--- src/rtl/gups_pkg.sv ---
// Shared constants and state encoding for the GUPS address source.
// Holds the LFSR feedback taps, the lock-up-free default and the FSM states.
package gups_pkg;

  localparam logic [63:0] LFSR_TAPS    = 64'hD800_0000_0000_0000;
  localparam logic [63:0] LFSR_DEFAULT = 64'h1;

  typedef enum logic [1:0] {
    IDLE = 2'd0,
    LOAD = 2'd1,
    RUN  = 2'd2,
    DONE = 2'd3
  } gups_state_t;

endpackage

--- src/rtl/gups_lfsr64.sv ---
// 64-bit Galois LFSR (right shift, taps 64,63,61,60) with seed load.
// Ports: clk, rst, load, step, seed -> state, next, seed_fix.
import gups_pkg::*;

module gups_lfsr64 #(
  parameter int W = 64
) (
  input  logic         clk,
  input  logic         rst,
  input  logic         load,
  input  logic         step,
  input  logic [W-1:0] seed,
  output logic [W-1:0] state,
  output logic [W-1:0] next,
  output logic [W-1:0] seed_fix
);

  // An all-zero state would never leave zero.
  assign seed_fix = (seed == '0) ? W'(LFSR_DEFAULT) : seed;

  assign next = state[0] ? ((state >> 1) ^ W'(LFSR_TAPS))
                         : (state >> 1);

  always_ff @(posedge clk) begin
    if (rst) begin
      state <= W'(LFSR_DEFAULT);
    end else if (load) begin
      state <= seed_fix;
    end else if (step) begin
      state <= next;
    end
  end

endmodule

--- src/rtl/gups_addr_gen.sv ---
// GUPS random table-address source: seeded LFSR masked by range, valid/ready out.
// Ports: clk, rst, start, seed0..3, range, num_updates -> addr_out,
//        addr_valid (addr_ready in), busy, done, gen_count.
// Build option GUPS_ADDR_ALIGN_EN: emit byte addresses (index << 3).
import gups_pkg::*;

module gups_addr_gen #(
  parameter int ADDR_W = 64,
  parameter int SEED_W = 16,
  parameter int CNT_W  = 32
) (
  input  logic              clk,
  input  logic              rst,
  input  logic              start,
  input  logic [SEED_W-1:0] seed0,
  input  logic [SEED_W-1:0] seed1,
  input  logic [SEED_W-1:0] seed2,
  input  logic [SEED_W-1:0] seed3,
  input  logic [ADDR_W-1:0] range,
  input  logic [CNT_W-1:0]  num_updates,
  output logic [ADDR_W-1:0] addr_out,
  output logic              addr_valid,
  input  logic              addr_ready,
  output logic              busy,
  output logic              done,
  output logic [CNT_W-1:0]  gen_count
);

  gups_state_t       state;
  logic [ADDR_W-1:0] range_q;
  logic [CNT_W-1:0]  num_q;
  logic [ADDR_W-1:0] lfsr_q;
  logic [ADDR_W-1:0] lfsr_next;
  logic [ADDR_W-1:0] seed_fix;
  logic [ADDR_W-1:0] seed_all;
  logic [CNT_W-1:0]  cnt_inc;
  logic              accept;
  logic              lfsr_load;
  logic              lfsr_step;

  assign seed_all  = {seed3, seed2, seed1, seed0};
  assign accept    = (state == RUN) && addr_valid && addr_ready;
  assign lfsr_load = (state == LOAD);
  assign lfsr_step = accept;
  assign cnt_inc   = gen_count + CNT_W'(1);

  gups_lfsr64 #(
    .W(ADDR_W)
  ) u_lfsr (
    .clk     (clk),
    .rst     (rst),
    .load    (lfsr_load),
    .step    (lfsr_step),
    .seed    (seed_all),
    .state   (lfsr_q),
    .next    (lfsr_next),
    .seed_fix(seed_fix)
  );

  function automatic logic [ADDR_W-1:0] mk_addr(
    input logic [ADDR_W-1:0] v,
    input logic [ADDR_W-1:0] r
  );
`ifdef GUPS_ADDR_ALIGN_EN
    return (v & r) << 3;
`else
    return v & r;
`endif
  endfunction

  always_ff @(posedge clk) begin
    if (rst) begin
      state      <= IDLE;
      addr_out   <= '0;
      addr_valid <= 1'b0;
      busy       <= 1'b0;
      done       <= 1'b0;
      gen_count  <= '0;
      range_q    <= '0;
      num_q      <= '0;
    end else begin
      unique case (state)
        IDLE, DONE: begin
          if (start) begin
            state <= LOAD;
            busy  <= 1'b1;
            done  <= 1'b0;
          end
        end
        LOAD: begin
          range_q   <= range;
          num_q     <= num_updates;
          gen_count <= '0;
          if (num_updates == '0) begin
            state <= DONE;
            busy  <= 1'b0;
            done  <= 1'b1;
          end else begin
            state      <= RUN;
            addr_valid <= 1'b1;
            // First address is the (substituted) seed itself.
            addr_out   <= mk_addr(seed_fix, range);
          end
        end
        RUN: begin
          if (accept) begin
            gen_count <= cnt_inc;
            if (cnt_inc == num_q) begin
              state      <= DONE;
              addr_valid <= 1'b0;
              busy       <= 1'b0;
              done       <= 1'b1;
            end else begin
              addr_out <= mk_addr(lfsr_next, range_q);
            end
          end
        end
        default: state <= IDLE;
      endcase
    end
  end

endmodule

--- config.mk ---
export PLATFORM = asap7
export DESIGN_NAME = gups_addr_gen
export DESIGN_NICKNAME = d
export VERILOG_FILES = /design/src/rtl/gups_pkg.sv /design/src/rtl/gups_lfsr64.sv /design/src/rtl/gups_addr_gen.sv
export SDC_FILE = /design/constraint.sdc
export NUM_CORES = 1
export LEC_CHECK = 0
export ABC_AREA = 1
export BUFFER_PORTS_ARGS = -buffer_cell BUFx2_ASAP7_75t_R
export CORE_ASPECT_RATIO = 0.9
export CORE_MARGIN = 0.75
export CORE_UTILIZATION = 50
export CORNER = BC
export CTS_CLUSTER_SIZE = 24
export DETAILED_ROUTE_END_ITERATION = 12
export PLACE_DENSITY = 0.82
export SETUP_SLACK_MARGIN = 30.0
export SLEW_MARGIN = 5
export SYNTH_ARGS = -nofsm -noshare
export SYNTH_HDL_FRONTEND = slang
export SYNTH_SLANG_ARGS = --single-unit
--- constraint.sdc ---
# times in ps, capacitances in fF
create_clock -name clk -period 900 [get_ports clk]
set_input_delay 180 -clock clk [delete_from_list [all_inputs] [get_ports clk]]
set_output_delay 180 -clock clk [all_outputs]
set_load 0.5 [all_outputs]
==> flow_metrics.py, run 1 <==
metrics = {
    "status": {
        "status": "finished, final reports clean",
    },
    "clock_network": {
        "postCtsHoldBufs": 0,
        "cts_max_level": 1,
        "clockBufferDepth": 3,
        "root_buffer": "BUFx8",
        "cts_setup_buffers": 0,
        "cts_tree": "done",
        "cts_buffers": 16,
        "cts_resized": 0,
        "clk_pin_slew_ps": 13,
        "numClockSinks": 261,
        "insertion_delay_ps": 67,
    },
    "final_layout": {
        "fill_cells": 2235,
        "diodes": 0,
        "layout.nets": 2132,
        "drive_gt1_share_pct": 35.2,
        "area_growth_pct": 9.45,
        "final_util_pct": 55.5,
    },
    "sta": {
        "hold_viol": 0,
        "grt_setup_unrepaired": "no",
        "worst_slew_pin_slew_ps": 199,
        "finalCritPeriodShare_pct": 68.6,
        "setup_viol": 0,
        "max_freq_ghz": 1.62,
        "holdWs_ps": 43.7,
        "relSlewSlack_pct": 37.8,
        "finalWorstSetupSlack_ps": 282,
        "tns_ps": 0,
        "slew_violations": 0,
        "fin_worst_skew_ps": 7.61,
        "layout_min_cycle_time_ps": 618,
    },
    "placed_design": {
        "dp_slack_ps": 229,
        "port_buffers": 262,
        "hpwl_um": 3810,
        "place_congestion": 0.582,
    },
    "power": {
        "power.density_mw_per_mm2": 6800,
        "p_seq_share_pct": 39.2,
        "pwr-share-clk_pct": 20.3,
        "p_int_uw": 1040,
        "p_comb_share_pct": 40.6,
        "p_sw_uw": 605,
        "power_leakage_uw": 0.153,
        "peakVddDrop_uv": 2870,
        "swShare_pct": 36.8,
        "power_uw": 1640,
    },
    "floorplanning": {
        "dieArea_sq_um": 507,
        "row_count": 73,
        "die_w_um": 23.6,
        "ios": 263,
        "core_region_area_sq_um": 435,
        "die_h_um": 21.4,
        "start_util_pct": 50.7,
    },
    "worst_setup_path": {
        "reg2reg_from": "gen_count[0]$_SDFFE_PP0P_",
        "crit_type": "in2reg",
        "worstPathRequired_ps": 957,
        "timing.rr.end": "addr_out[55]$_SDFFE_PP0P_",
        "critPathCaptureType": "flop",
        "worstPathMaxFanout": 52,
        "rrSetupSlack_ps": 328,
        "crit_path_start_kind": "primary input",
        "reg2regPathDepth": 17,
        "arrival_ps": 674,
    },
    "grt": {
        "m3_usage_pct": 26.1,
        "grt_use_m2_pct": 28.1,
        "top_usage_layer": "M2",
        "use_m4_pct": 3.20,
        "grt_overflow": 0,
        "grt_start_max_net_pins": 131,
        "grt_pass1_vias": 15800,
        "grt_usage_pct": 12.3,
        "grt_pass1_wl_um": 8180,
    },
    "worst_hold_path": {
        "whs_endpoint": "addr_out[61]$_SDFFE_PP0P_",
        "holdCritStartpoint": "addr_out[61]$_SDFFE_PP0P_",
        "hold_depth": 3,
        "hp-class": "reg2reg",
    },
    "synthesis": {
        "synth_most_common_cell": "INVx1",
        "synthFlopType": "DFFHQNx1",
        "synthArstFlopShare_pct": 0,
        "synth_area_leader_cell": "DFFHQNx1",
        "synth_area_leaders": "DFFHQNx1 (34%), OA21x2 (9.5%), AO32x1 (7.7%), NOR2x1 (6.0%), INVx1 (5.5%)",
        "synth_seq_area_share_pct": 34.5,
        "ys_types": 29,
        "synth.yosys.warnings": 1,
        "synth_top_area_share_pct": 34.5,
        "syn_nets": 1961,
        "synth_common_cells": "INVx1 (276), DFFHQNx1 (261), OA21x2 (205)",
        "ys_ff_latch": 261,
        "synth_area_sq_um": 221,
        "postSynthAreaPerCell_sq_um": 0.123,
        "syn_inst": 1797,
    },
    "detailed_routing": {
        "drc_errors": 0,
        "drtIter0Drc": 346,
        "via_count": 17000,
        "wl_per_cell_um": 2.48,
        "drt-total-wl_um": 5270,
        "firstDrtPassIters": 4,
        "avgViaCountPerCell": 8.01,
        "ant_nets": 0,
    },
    "flow_run": {
        "maxCapViolCount": 0,
    },
}
-- placed cells by master (no fill, tap or decap), types with 58 or more instances in the layout --
cell	Yosys	final
INVx1	276	273
BUFx2	115	264
DFFHQNx1	261	261
OA21x2	205	205
NOR2x1	151	150
AO32x1	146	146
NAND2x1	108	108
AOI21x1	99	99
OAI21x1	97	97
NAND2x2	70	70
AND2x2	61	61
AND3x1	58	58
-- power groups by stage --
stage               sequential, uW  clock [uW]  combinational, uW
detailed placement             658           0                658
finish                         643         333                666
floorplan                      652           0                601
global route                   646         346                691
CTS                            644         333                661
global placement               658           0                651
-- worst max-delay path by stage --
stage	startpoint	end	slack [ps]	cells after the start
after floorplan	num_updates[19]	addr_out[4]$_SDFFE_PP0P_	514	9
after global placement	addr_ready	addr_out[0]$_SDFFE_PP0P_	229	9
after detailed placement	addr_ready	addr_out[0]$_SDFFE_PP0P_	229	9
after CTS	addr_ready	addr_out[0]$_SDFFE_PP0P_	299	9
after global routing	addr_ready	addr_out[57]$_SDFFE_PP0P_	270	9
final	addr_ready	addr_out[57]$_SDFFE_PP0P_	282	9
-- final cells by class --
class | count | area [sq um] | area share [%]
well taps | 146 | 4.26 | 1.76
multi-input cells | 1135 | 122 | 50.6
clock inverters | 5 | 0.948 | 0.392
flip-flops and latches | 261 | 76.1 | 31.5
repair buffers | 277 | 20.5 | 8.50
inverters | 277 | 12.2 | 5.05
clock buffers | 21 | 5.31 | 2.20
-- metrics by stage --
stage | cells | cell area [sq um]
final | 2122 | 242
after global routing | 2122 | 242
after CTS | 2122 | 242
after detailed placement | 2096 | 235
after global placement | 2096 | 235
after floorplan | 1797 | 221
-- metal layers --
layer,vias up,routed length (um)
M5,2,172
M7,-,0
M4,197,698
M6,0,0
M1,6411,-
M2,9049,1800
M3,1338,2590
-- sequential cells by signal (all words and copies together) (netlist names) --
signal and flops:
addr_out 64, range_q 64, u_lfsr.state 64, gen_count 32
num_q 32, state 2, addr_valid 1, busy 1
done 1
-- cells by family (layout without fill, tap and decap cells) --
group,Yosys count,in the layout,share of synthesized area [%]
buffers and inverters,401,580,10.2
DFF,261,261,34.5
AOI/OAI and AO/OA,598,598,30.0
xor gates and xnor gates,27,27,1.96
and+or+nand+nor,510,510,23.4
-- worst max-delay path, cell delays in order --
cell and delay (ps):
BUFx2 11, AND2x2 47, AND2x2 69, INVx1 64, AND2x2 70, NOR2x2 79
BUFx3 61, NAND2x2 23, AOI21x1 9
No activity file was read; power rests on OpenSTA's default activity.
==> inputs of run 2 (changes only) <==
==> constraint.sdc (replaced) <==
# times in ps, capacitances in fF
create_clock -name clk -period 570 [get_ports clk]
set_input_delay 114 -clock clk [delete_from_list [all_inputs] [get_ports clk]]
set_output_delay 114 -clock clk [all_outputs]
set_load 0.5 [all_outputs]
==> run 2 against run 1 <==
Effect of this change:
- combinational power increased by 58%
- hold slack about the same
- final cell count increased by 0.28%
==> flow_metrics.py, run 2 (same netlist as run 1, synthesis figures left out) <==
metrics = {
    "status": {
        "status": "finished, final reports clean",
    },
    "grt": {
        "grt_pass1_wl_um": 8250,
        "grt_start_max_net_pins": 100,
        "grt_pass1_vias": 16000,
        "grt_overflow": 0,
        "grt_usage_pct": 12.5,
    },
    "detailed_routing": {
        "drtIter0Drc": 260,
        "ant_nets": 0,
        "drc_errors": 0,
        "top_layer_used": "M6",
        "wl_m3_um": 2600,
        "wl_m2_um": 1860,
        "wl_per_cell_um": 2.52,
        "via_count": 17100,
        "firstDrtPassIters": 4,
        "drt-total-wl_um": 5360,
        "m4WireLength_um": 677,
        "avgViaCountPerCell": 8.05,
    },
    "worst_setup_path": {
        "slowest_stage": "DFFHQNx1",
        "worstPathMaxFanout": 64,
        "critical-path-max-stage-delay_ps": 65,
        "crit_path_start_kind": "flop",
        "crit_type": "reg2reg",
        "critPathCaptureType": "flop",
        "arrival_ps": 530,
        "worstSetupStartpoint": "gen_count[0]$_SDFFE_PP0P_",
        "reg2reg_from": "gen_count[0]$_SDFFE_PP0P_",
        "worstPathRequired_ps": 632,
        "reg2regPathDepth": 16,
        "timing.critical_path.to": "addr_out[47]$_SDFFE_PP0P_",
        "timing.rr.end": "addr_out[47]$_SDFFE_PP0P_",
        "crit_path_cell_trace": "NOR2x2 > NAND2x2 > NOR2x2 > NAND2x2 > OAI21x1 > AOI21x1 > INVx1 > NAND2x1 > NOR2x1 > NAND2x1 > NOR3x1 > NAND2x1 > NOR2x2 > BUFx6f > OAI21x1 > AOI21x1",
        "rrSetupSlack_ps": 102,
    },
    "floorplanning": {
        "core_region_area_sq_um": 435,
        "die_w_um": 23.6,
        "ios": 263,
        "row_count": 73,
        "die_h_um": 21.4,
        "start_util_pct": 50.7,
        "dieArea_sq_um": 507,
    },
    "sta": {
        "setup_viol": 0,
        "worst_slew_pin_slew_ps": 259,
        "grt_setup_unrepaired": "no",
        "slew_violations": 0,
        "relSlewSlack_pct": 19.2,
        "max_freq_ghz": 2.14,
        "hold_viol": 0,
        "fin_worst_skew_ps": 6.55,
        "tns_ps": 0,
        "layout_min_cycle_time_ps": 468,
        "finalCritPeriodShare_pct": 82.1,
    },
    "placed_design": {
        "postPlaceCellArea_sq_um": 236,
        "place_congestion": 0.611,
        "hpwl_um": 3810,
        "port_buffers": 262,
    },
    "worst_hold_path": {
        "hp-class": "reg2reg",
    },
    "flow_run": {
        "maxCapViolCount": 0,
    },
    "clock_network": {
        "postCtsHoldBufs": 0,
        "cts_tree": "done",
        "cts_buffers": 16,
        "cts_max_level": 1,
        "numClockSinks": 261,
        "root_buffer": "BUFx8",
        "cts_setup_buffers": 0,
        "clk_pin_slew_ps": 16,
        "cts_resized": 0,
        "insertion_delay_ps": 68,
        "clockBufferDepth": 3,
    },
    "power": {
        "swShare_pct": 36.5,
        "p_seq_share_pct": 38.3,
        "p_sw_uw": 967,
        "pwr-share-clk_pct": 21.9,
        "power_leakage_uw": 0.155,
        "p_int_uw": 1680,
        "power.density_mw_per_mm2": 10900,
        "peakVddDrop_uv": 6380,
        "p_comb_share_pct": 39.8,
    },
    "final_layout": {
        "final_common_cell": "INVx1",
        "reg_top3": "addr_out x64, range_q x64, u_lfsr.state x64",
        "drive_gt1_share_pct": 35.4,
        "area_growth_pct": 10.2,
        "layout.nets": 2136,
        "final_util_pct": 55.8,
        "final_cell_mix": "INVx1 (273), BUFx2 (263), DFFHQNx1 (261), OA21x2 (205), NOR2x1 (150)",
        "design_area_sq_um": 243,
        "diodes": 0,
        "fill_cells": 2155,
    },
}
run 2: changes by cell type in the layout (fill, tap and decap cells not counted), sizes merged:
cell and change:
BUF +6
run 2: area by class of cell:
type / count / area [sq um] / share of cell area [%]
clock buffer: 23 / 6.23 / 2.56
clock inverter: 5 / 0.948 / 0.390
inverter: 277 / 12.2 / 5.02
multi-input combinational: 1135 / 122 / 50.3
sequential: 261 / 76.1 / 31.3
tap: 146 / 4.26 / 1.75
timing repair buffer: 281 / 21.2 / 8.71
run 2: through the flow:
step	setup slack (ps)	hold WS (ps)	total power (uW)	cells
after CTS	126	44.1	2640	2128
final	102	43.7	2650	2128
after global routing	103	45.2	2720	2128
after floorplan	225	42.5	1980	1797
after global placement	137	43.4	2070	2100
after detailed placement	132	43.4	2080	2100
run 2: layer usage:
metal | vias up | global-route usage, %
M1 | 6421 | -
M2 | 9131 | 28.6
M3 | 1365 | 25.7
M4 | 212 | 3.27
M5 | 2 | 2.91
M6 | 0 | 0
M7 | - | 0
run 2: power by group through the flow:
stage | clock [uW] | sequential [uW] | combinational, uW
final | 581 | 1020 | 1050
after global routing | 602 | 1020 | 1090
after CTS | 584 | 1020 | 1040
after detailed placement | 0 | 1040 | 1040
after global placement | 0 | 1040 | 1030
after floorplan | 0 | 1030 | 949
run 2: critical path: cells and delay by family (launching register included):
kind	cells	cell delay [ps]
and+or+nand+nor	10	192
AOI/OAI and AO/OA	4	80
DFF	1	65
buffers and inverters	2	41
run 2: worst min path at each step:
stage,from,endpoint,slack (ps),cells after the start
after floorplan,busy$_SDFFE_PP0P_,busy$_SDFFE_PP0P_,43,3
after global placement,addr_out[63]$_SDFFE_PP0P_,addr_out[63]$_SDFFE_PP0P_,43,3
after detailed placement,addr_out[27]$_SDFFE_PP0P_,addr_out[27]$_SDFFE_PP0P_,43,3
after CTS,addr_out[2]$_SDFFE_PP0P_,addr_out[2]$_SDFFE_PP0P_,44,3
after global routing,addr_out[49]$_SDFFE_PP0P_,addr_out[49]$_SDFFE_PP0P_,45,3
final,addr_out[3]$_SDFFE_PP0P_,addr_out[3]$_SDFFE_PP0P_,44,3
==> inputs of run 3 (changes only) <==
--- a/config.mk
+++ b/config.mk
@@ -13,7 +13,7 @@
 export CORNER = BC
 export CTS_CLUSTER_SIZE = 24
 export DETAILED_ROUTE_END_ITERATION = 12
-export PLACE_DENSITY = 0.82
+export PLACE_DENSITY = 0.85
 export SETUP_SLACK_MARGIN = 30.0
 export SLEW_MARGIN = 5
 export SYNTH_ARGS = -nofsm -noshare
==> constraint.sdc (replaced) <==
# times in ps, capacitances in fF
create_clock -name clk -period 380 [get_ports clk]
set_input_delay 76 -clock clk [delete_from_list [all_inputs] [get_ports clk]]
set_output_delay 76 -clock clk [all_outputs]
set_load 0.5 [all_outputs]
==> run 3 against run 2 <==
Effect of this change:
- combinational power is 59% higher
- global-route usage grew 0.25 points
- non-clock buffer count increased by 64
- first-iteration DRC count rose by 31%
- core utilization up 2.3 points
- clock power increased by 39%
- sequential share of layout area is 1.2 points lower
- count of clock-buffer cells in the layout did not move
- maximum frequency increased by 34%
- sequential power up 49%
- power rose by 51%
- routed wire length up 4.0%
- critical path type unchanged
- critical endpoint is now addr_out[55]$_SDFFE_PP0P_
==> flow_metrics.py, run 3 (same netlist as run 1, synthesis figures left out) <==
metrics = {
    "status": {
        "status": "finished, final reports clean",
    },
    "detailed_routing": {
        "top_layer_used": "M5",
        "m4WireLength_um": 774,
        "drc_errors": 0,
        "drtIter0Drc": 340,
        "drt-total-wl_um": 5570,
        "firstDrtPassIters": 4,
        "avgViaCountPerCell": 8.05,
        "wl_m2_um": 1840,
        "via_count": 17600,
        "ant_nets": 0,
        "wl_per_cell_um": 2.54,
        "wl_m3_um": 2760,
    },
    "power": {
        "power_leakage_uw": 0.168,
        "peakVddDrop_uv": 8150,
        "power.density_mw_per_mm2": 15800,
    },
    "worst_setup_path": {
        "critPathCaptureType": "flop",
        "reg2reg_from": "gen_count[0]$_SDFFE_PP0P_",
        "crit_path_start_kind": "flop",
        "reg2regPathDepth": 17,
        "worstPathRequired_ps": 429,
        "critical-path-max-stage-delay_ps": 48,
        "worstPathMaxFanout": 11,
        "worstSetupStartpoint": "gen_count[0]$_SDFFE_PP0P_",
        "crit_path_cell_trace": "NOR2x2 > NAND2x2 > NOR2x2 > NAND2x2 > BUFx3 > OAI21x1 > NAND3x1 > NAND2x1 > NAND3x1 > NOR3x1 > NAND2x2 > NOR2x2 > NOR2x2 > BUFx6f > BUFx12f > NAND2x2 > AOI21x1",
        "slowest_stage": "DFFHQNx1",
        "crit_type": "reg2reg",
        "arrival_ps": 399,
    },
    "final_layout": {
        "final_util_pct": 58.1,
        "final_cell_mix": "INVx1 (270), BUFx2 (266), DFFHQNx1 (254), OA21x2 (205), AO32x1 (146)",
        "seqCellArea_sq_um": 76.2,
        "diodes": 0,
        "drive_gt1_share_pct": 38.9,
        "layout.nets": 2200,
        "fill_cells": 2009,
        "fin_cells": 2190,
        "final_common_cell": "INVx1",
        "area_growth_pct": 14.7,
        "reg_top3": "addr_out x64, range_q x64, u_lfsr.state x64",
        "multiInputGateArea_sq_um": 124,
    },
    "clock_network": {
        "insertion_delay_ps": 66,
        "cts_max_level": 1,
        "clk_pin_slew_ps": 16,
        "clockBufferDepth": 3,
        "cts_tree": "done",
        "numClockSinks": 261,
        "root_buffer": "BUFx8",
        "cts_buffers": 16,
    },
    "grt": {
        "grt_pass1_wl_um": 8430,
        "grt_usage_pct": 12.7,
        "grt_pass1_vias": 16300,
        "grt_start_max_net_pins": 70,
        "grt_overflow": 0,
    },
    "sta": {
        "fin_worst_skew_ps": 6.86,
        "grt_setup_unrepaired": "yes",
        "setup_viol": 0,
        "tns_ps": 0,
        "relSlewSlack_pct": 42.9,
        "hold_viol": 0,
        "slew_violations": 0,
        "worst_slew_pin_slew_ps": 183,
        "max_freq_ghz": 2.86,
        "finalCritPeriodShare_pct": 92.2,
        "layout_min_cycle_time_ps": 350,
        "holdWs_ps": 21.8,
    },
    "floorplanning": {
        "die_h_um": 21.4,
        "row_count": 73,
        "die_w_um": 23.6,
        "ios": 263,
        "start_util_pct": 50.7,
        "core_region_area_sq_um": 435,
        "dieArea_sq_um": 507,
    },
    "placed_design": {
        "port_buffers": 262,
        "placed_cells": 2120,
        "place_congestion": 0.612,
        "hpwl_um": 3970,
    },
    "worst_hold_path": {
        "holdCritStartpoint": "range[45]",
        "hp-class": "in2reg",
        "hold_depth": 2,
    },
    "flow_run": {
        "maxCapViolCount": 0,
    },
}
-- run 3: changes by cell type in the layout (fill, tap and decap cells not counted), sizes merged --
cell / delta
INV: -2
BUF: +64
-- run 3: worst max-delay path: cells and delay by family (launching register included) --
kind	cells	cell delay (ps)
flops	1	48
compound gates	2	21
buf+inv	3	51
simple gates	12	197
-- run 3: cell type report --
cell class	count	area share, %
inverter	277	4.85
tap	146	1.68
multi-input combinational	1135	48.9
timing repair buffer	345	12.0
clock buffer	23	2.20
sequential	261	30.1
clock inverter	3	0.317
-- run 3: worst paths after layout --
path,endpoint,slack [ps]
max,addr_out[55]$_SDFFE_PP0P_,30
min,range_q[45]$_SDFFE_PP0P_,22
max reg2reg,addr_out[55]$_SDFFE_PP0P_,30
min reg2reg,addr_out[63]$_SDFFE_PP0P_,44
-- run 3: stage by stage --
| step | power [uW] | worst slack (ps) | instance area [sq um] |
|---|---|---|---|
| final | 4000 | 29.8 | 253 |
| after global routing | 4100 | 22.9 | 253 |
| after CTS | 3950 | 30.6 | 249 |
| after detailed placement | 3150 | 3.80 | 239 |
| after global placement | 3130 | 8.74 | 239 |
| after floorplan | 2970 | 34.8 | 221 |
-- run 3: repair_timing --
item / 4_1_cts / 5_1_grt
resized for setup: 25 / 31
setup endpoints to repair: 63 / 85
setup buffers: 18 / 18
cloned: 1 / 7
pin swaps: 14 / 41
hold buffers: 0 / 0
-- run 3: power by group --
group          internal [uW]  switching (uW)
sequential              1410             109
combinational            715             958
clock                    414             393
total                   2540            1460
-- run 3: layer usage --
layer	vias to the layer above	track usage, %
M2	9428	28.8
M1	6545	-
M7	-	0
M3	1466	26.5
M5	0	2.62
M6	0	0
M4	200	3.74
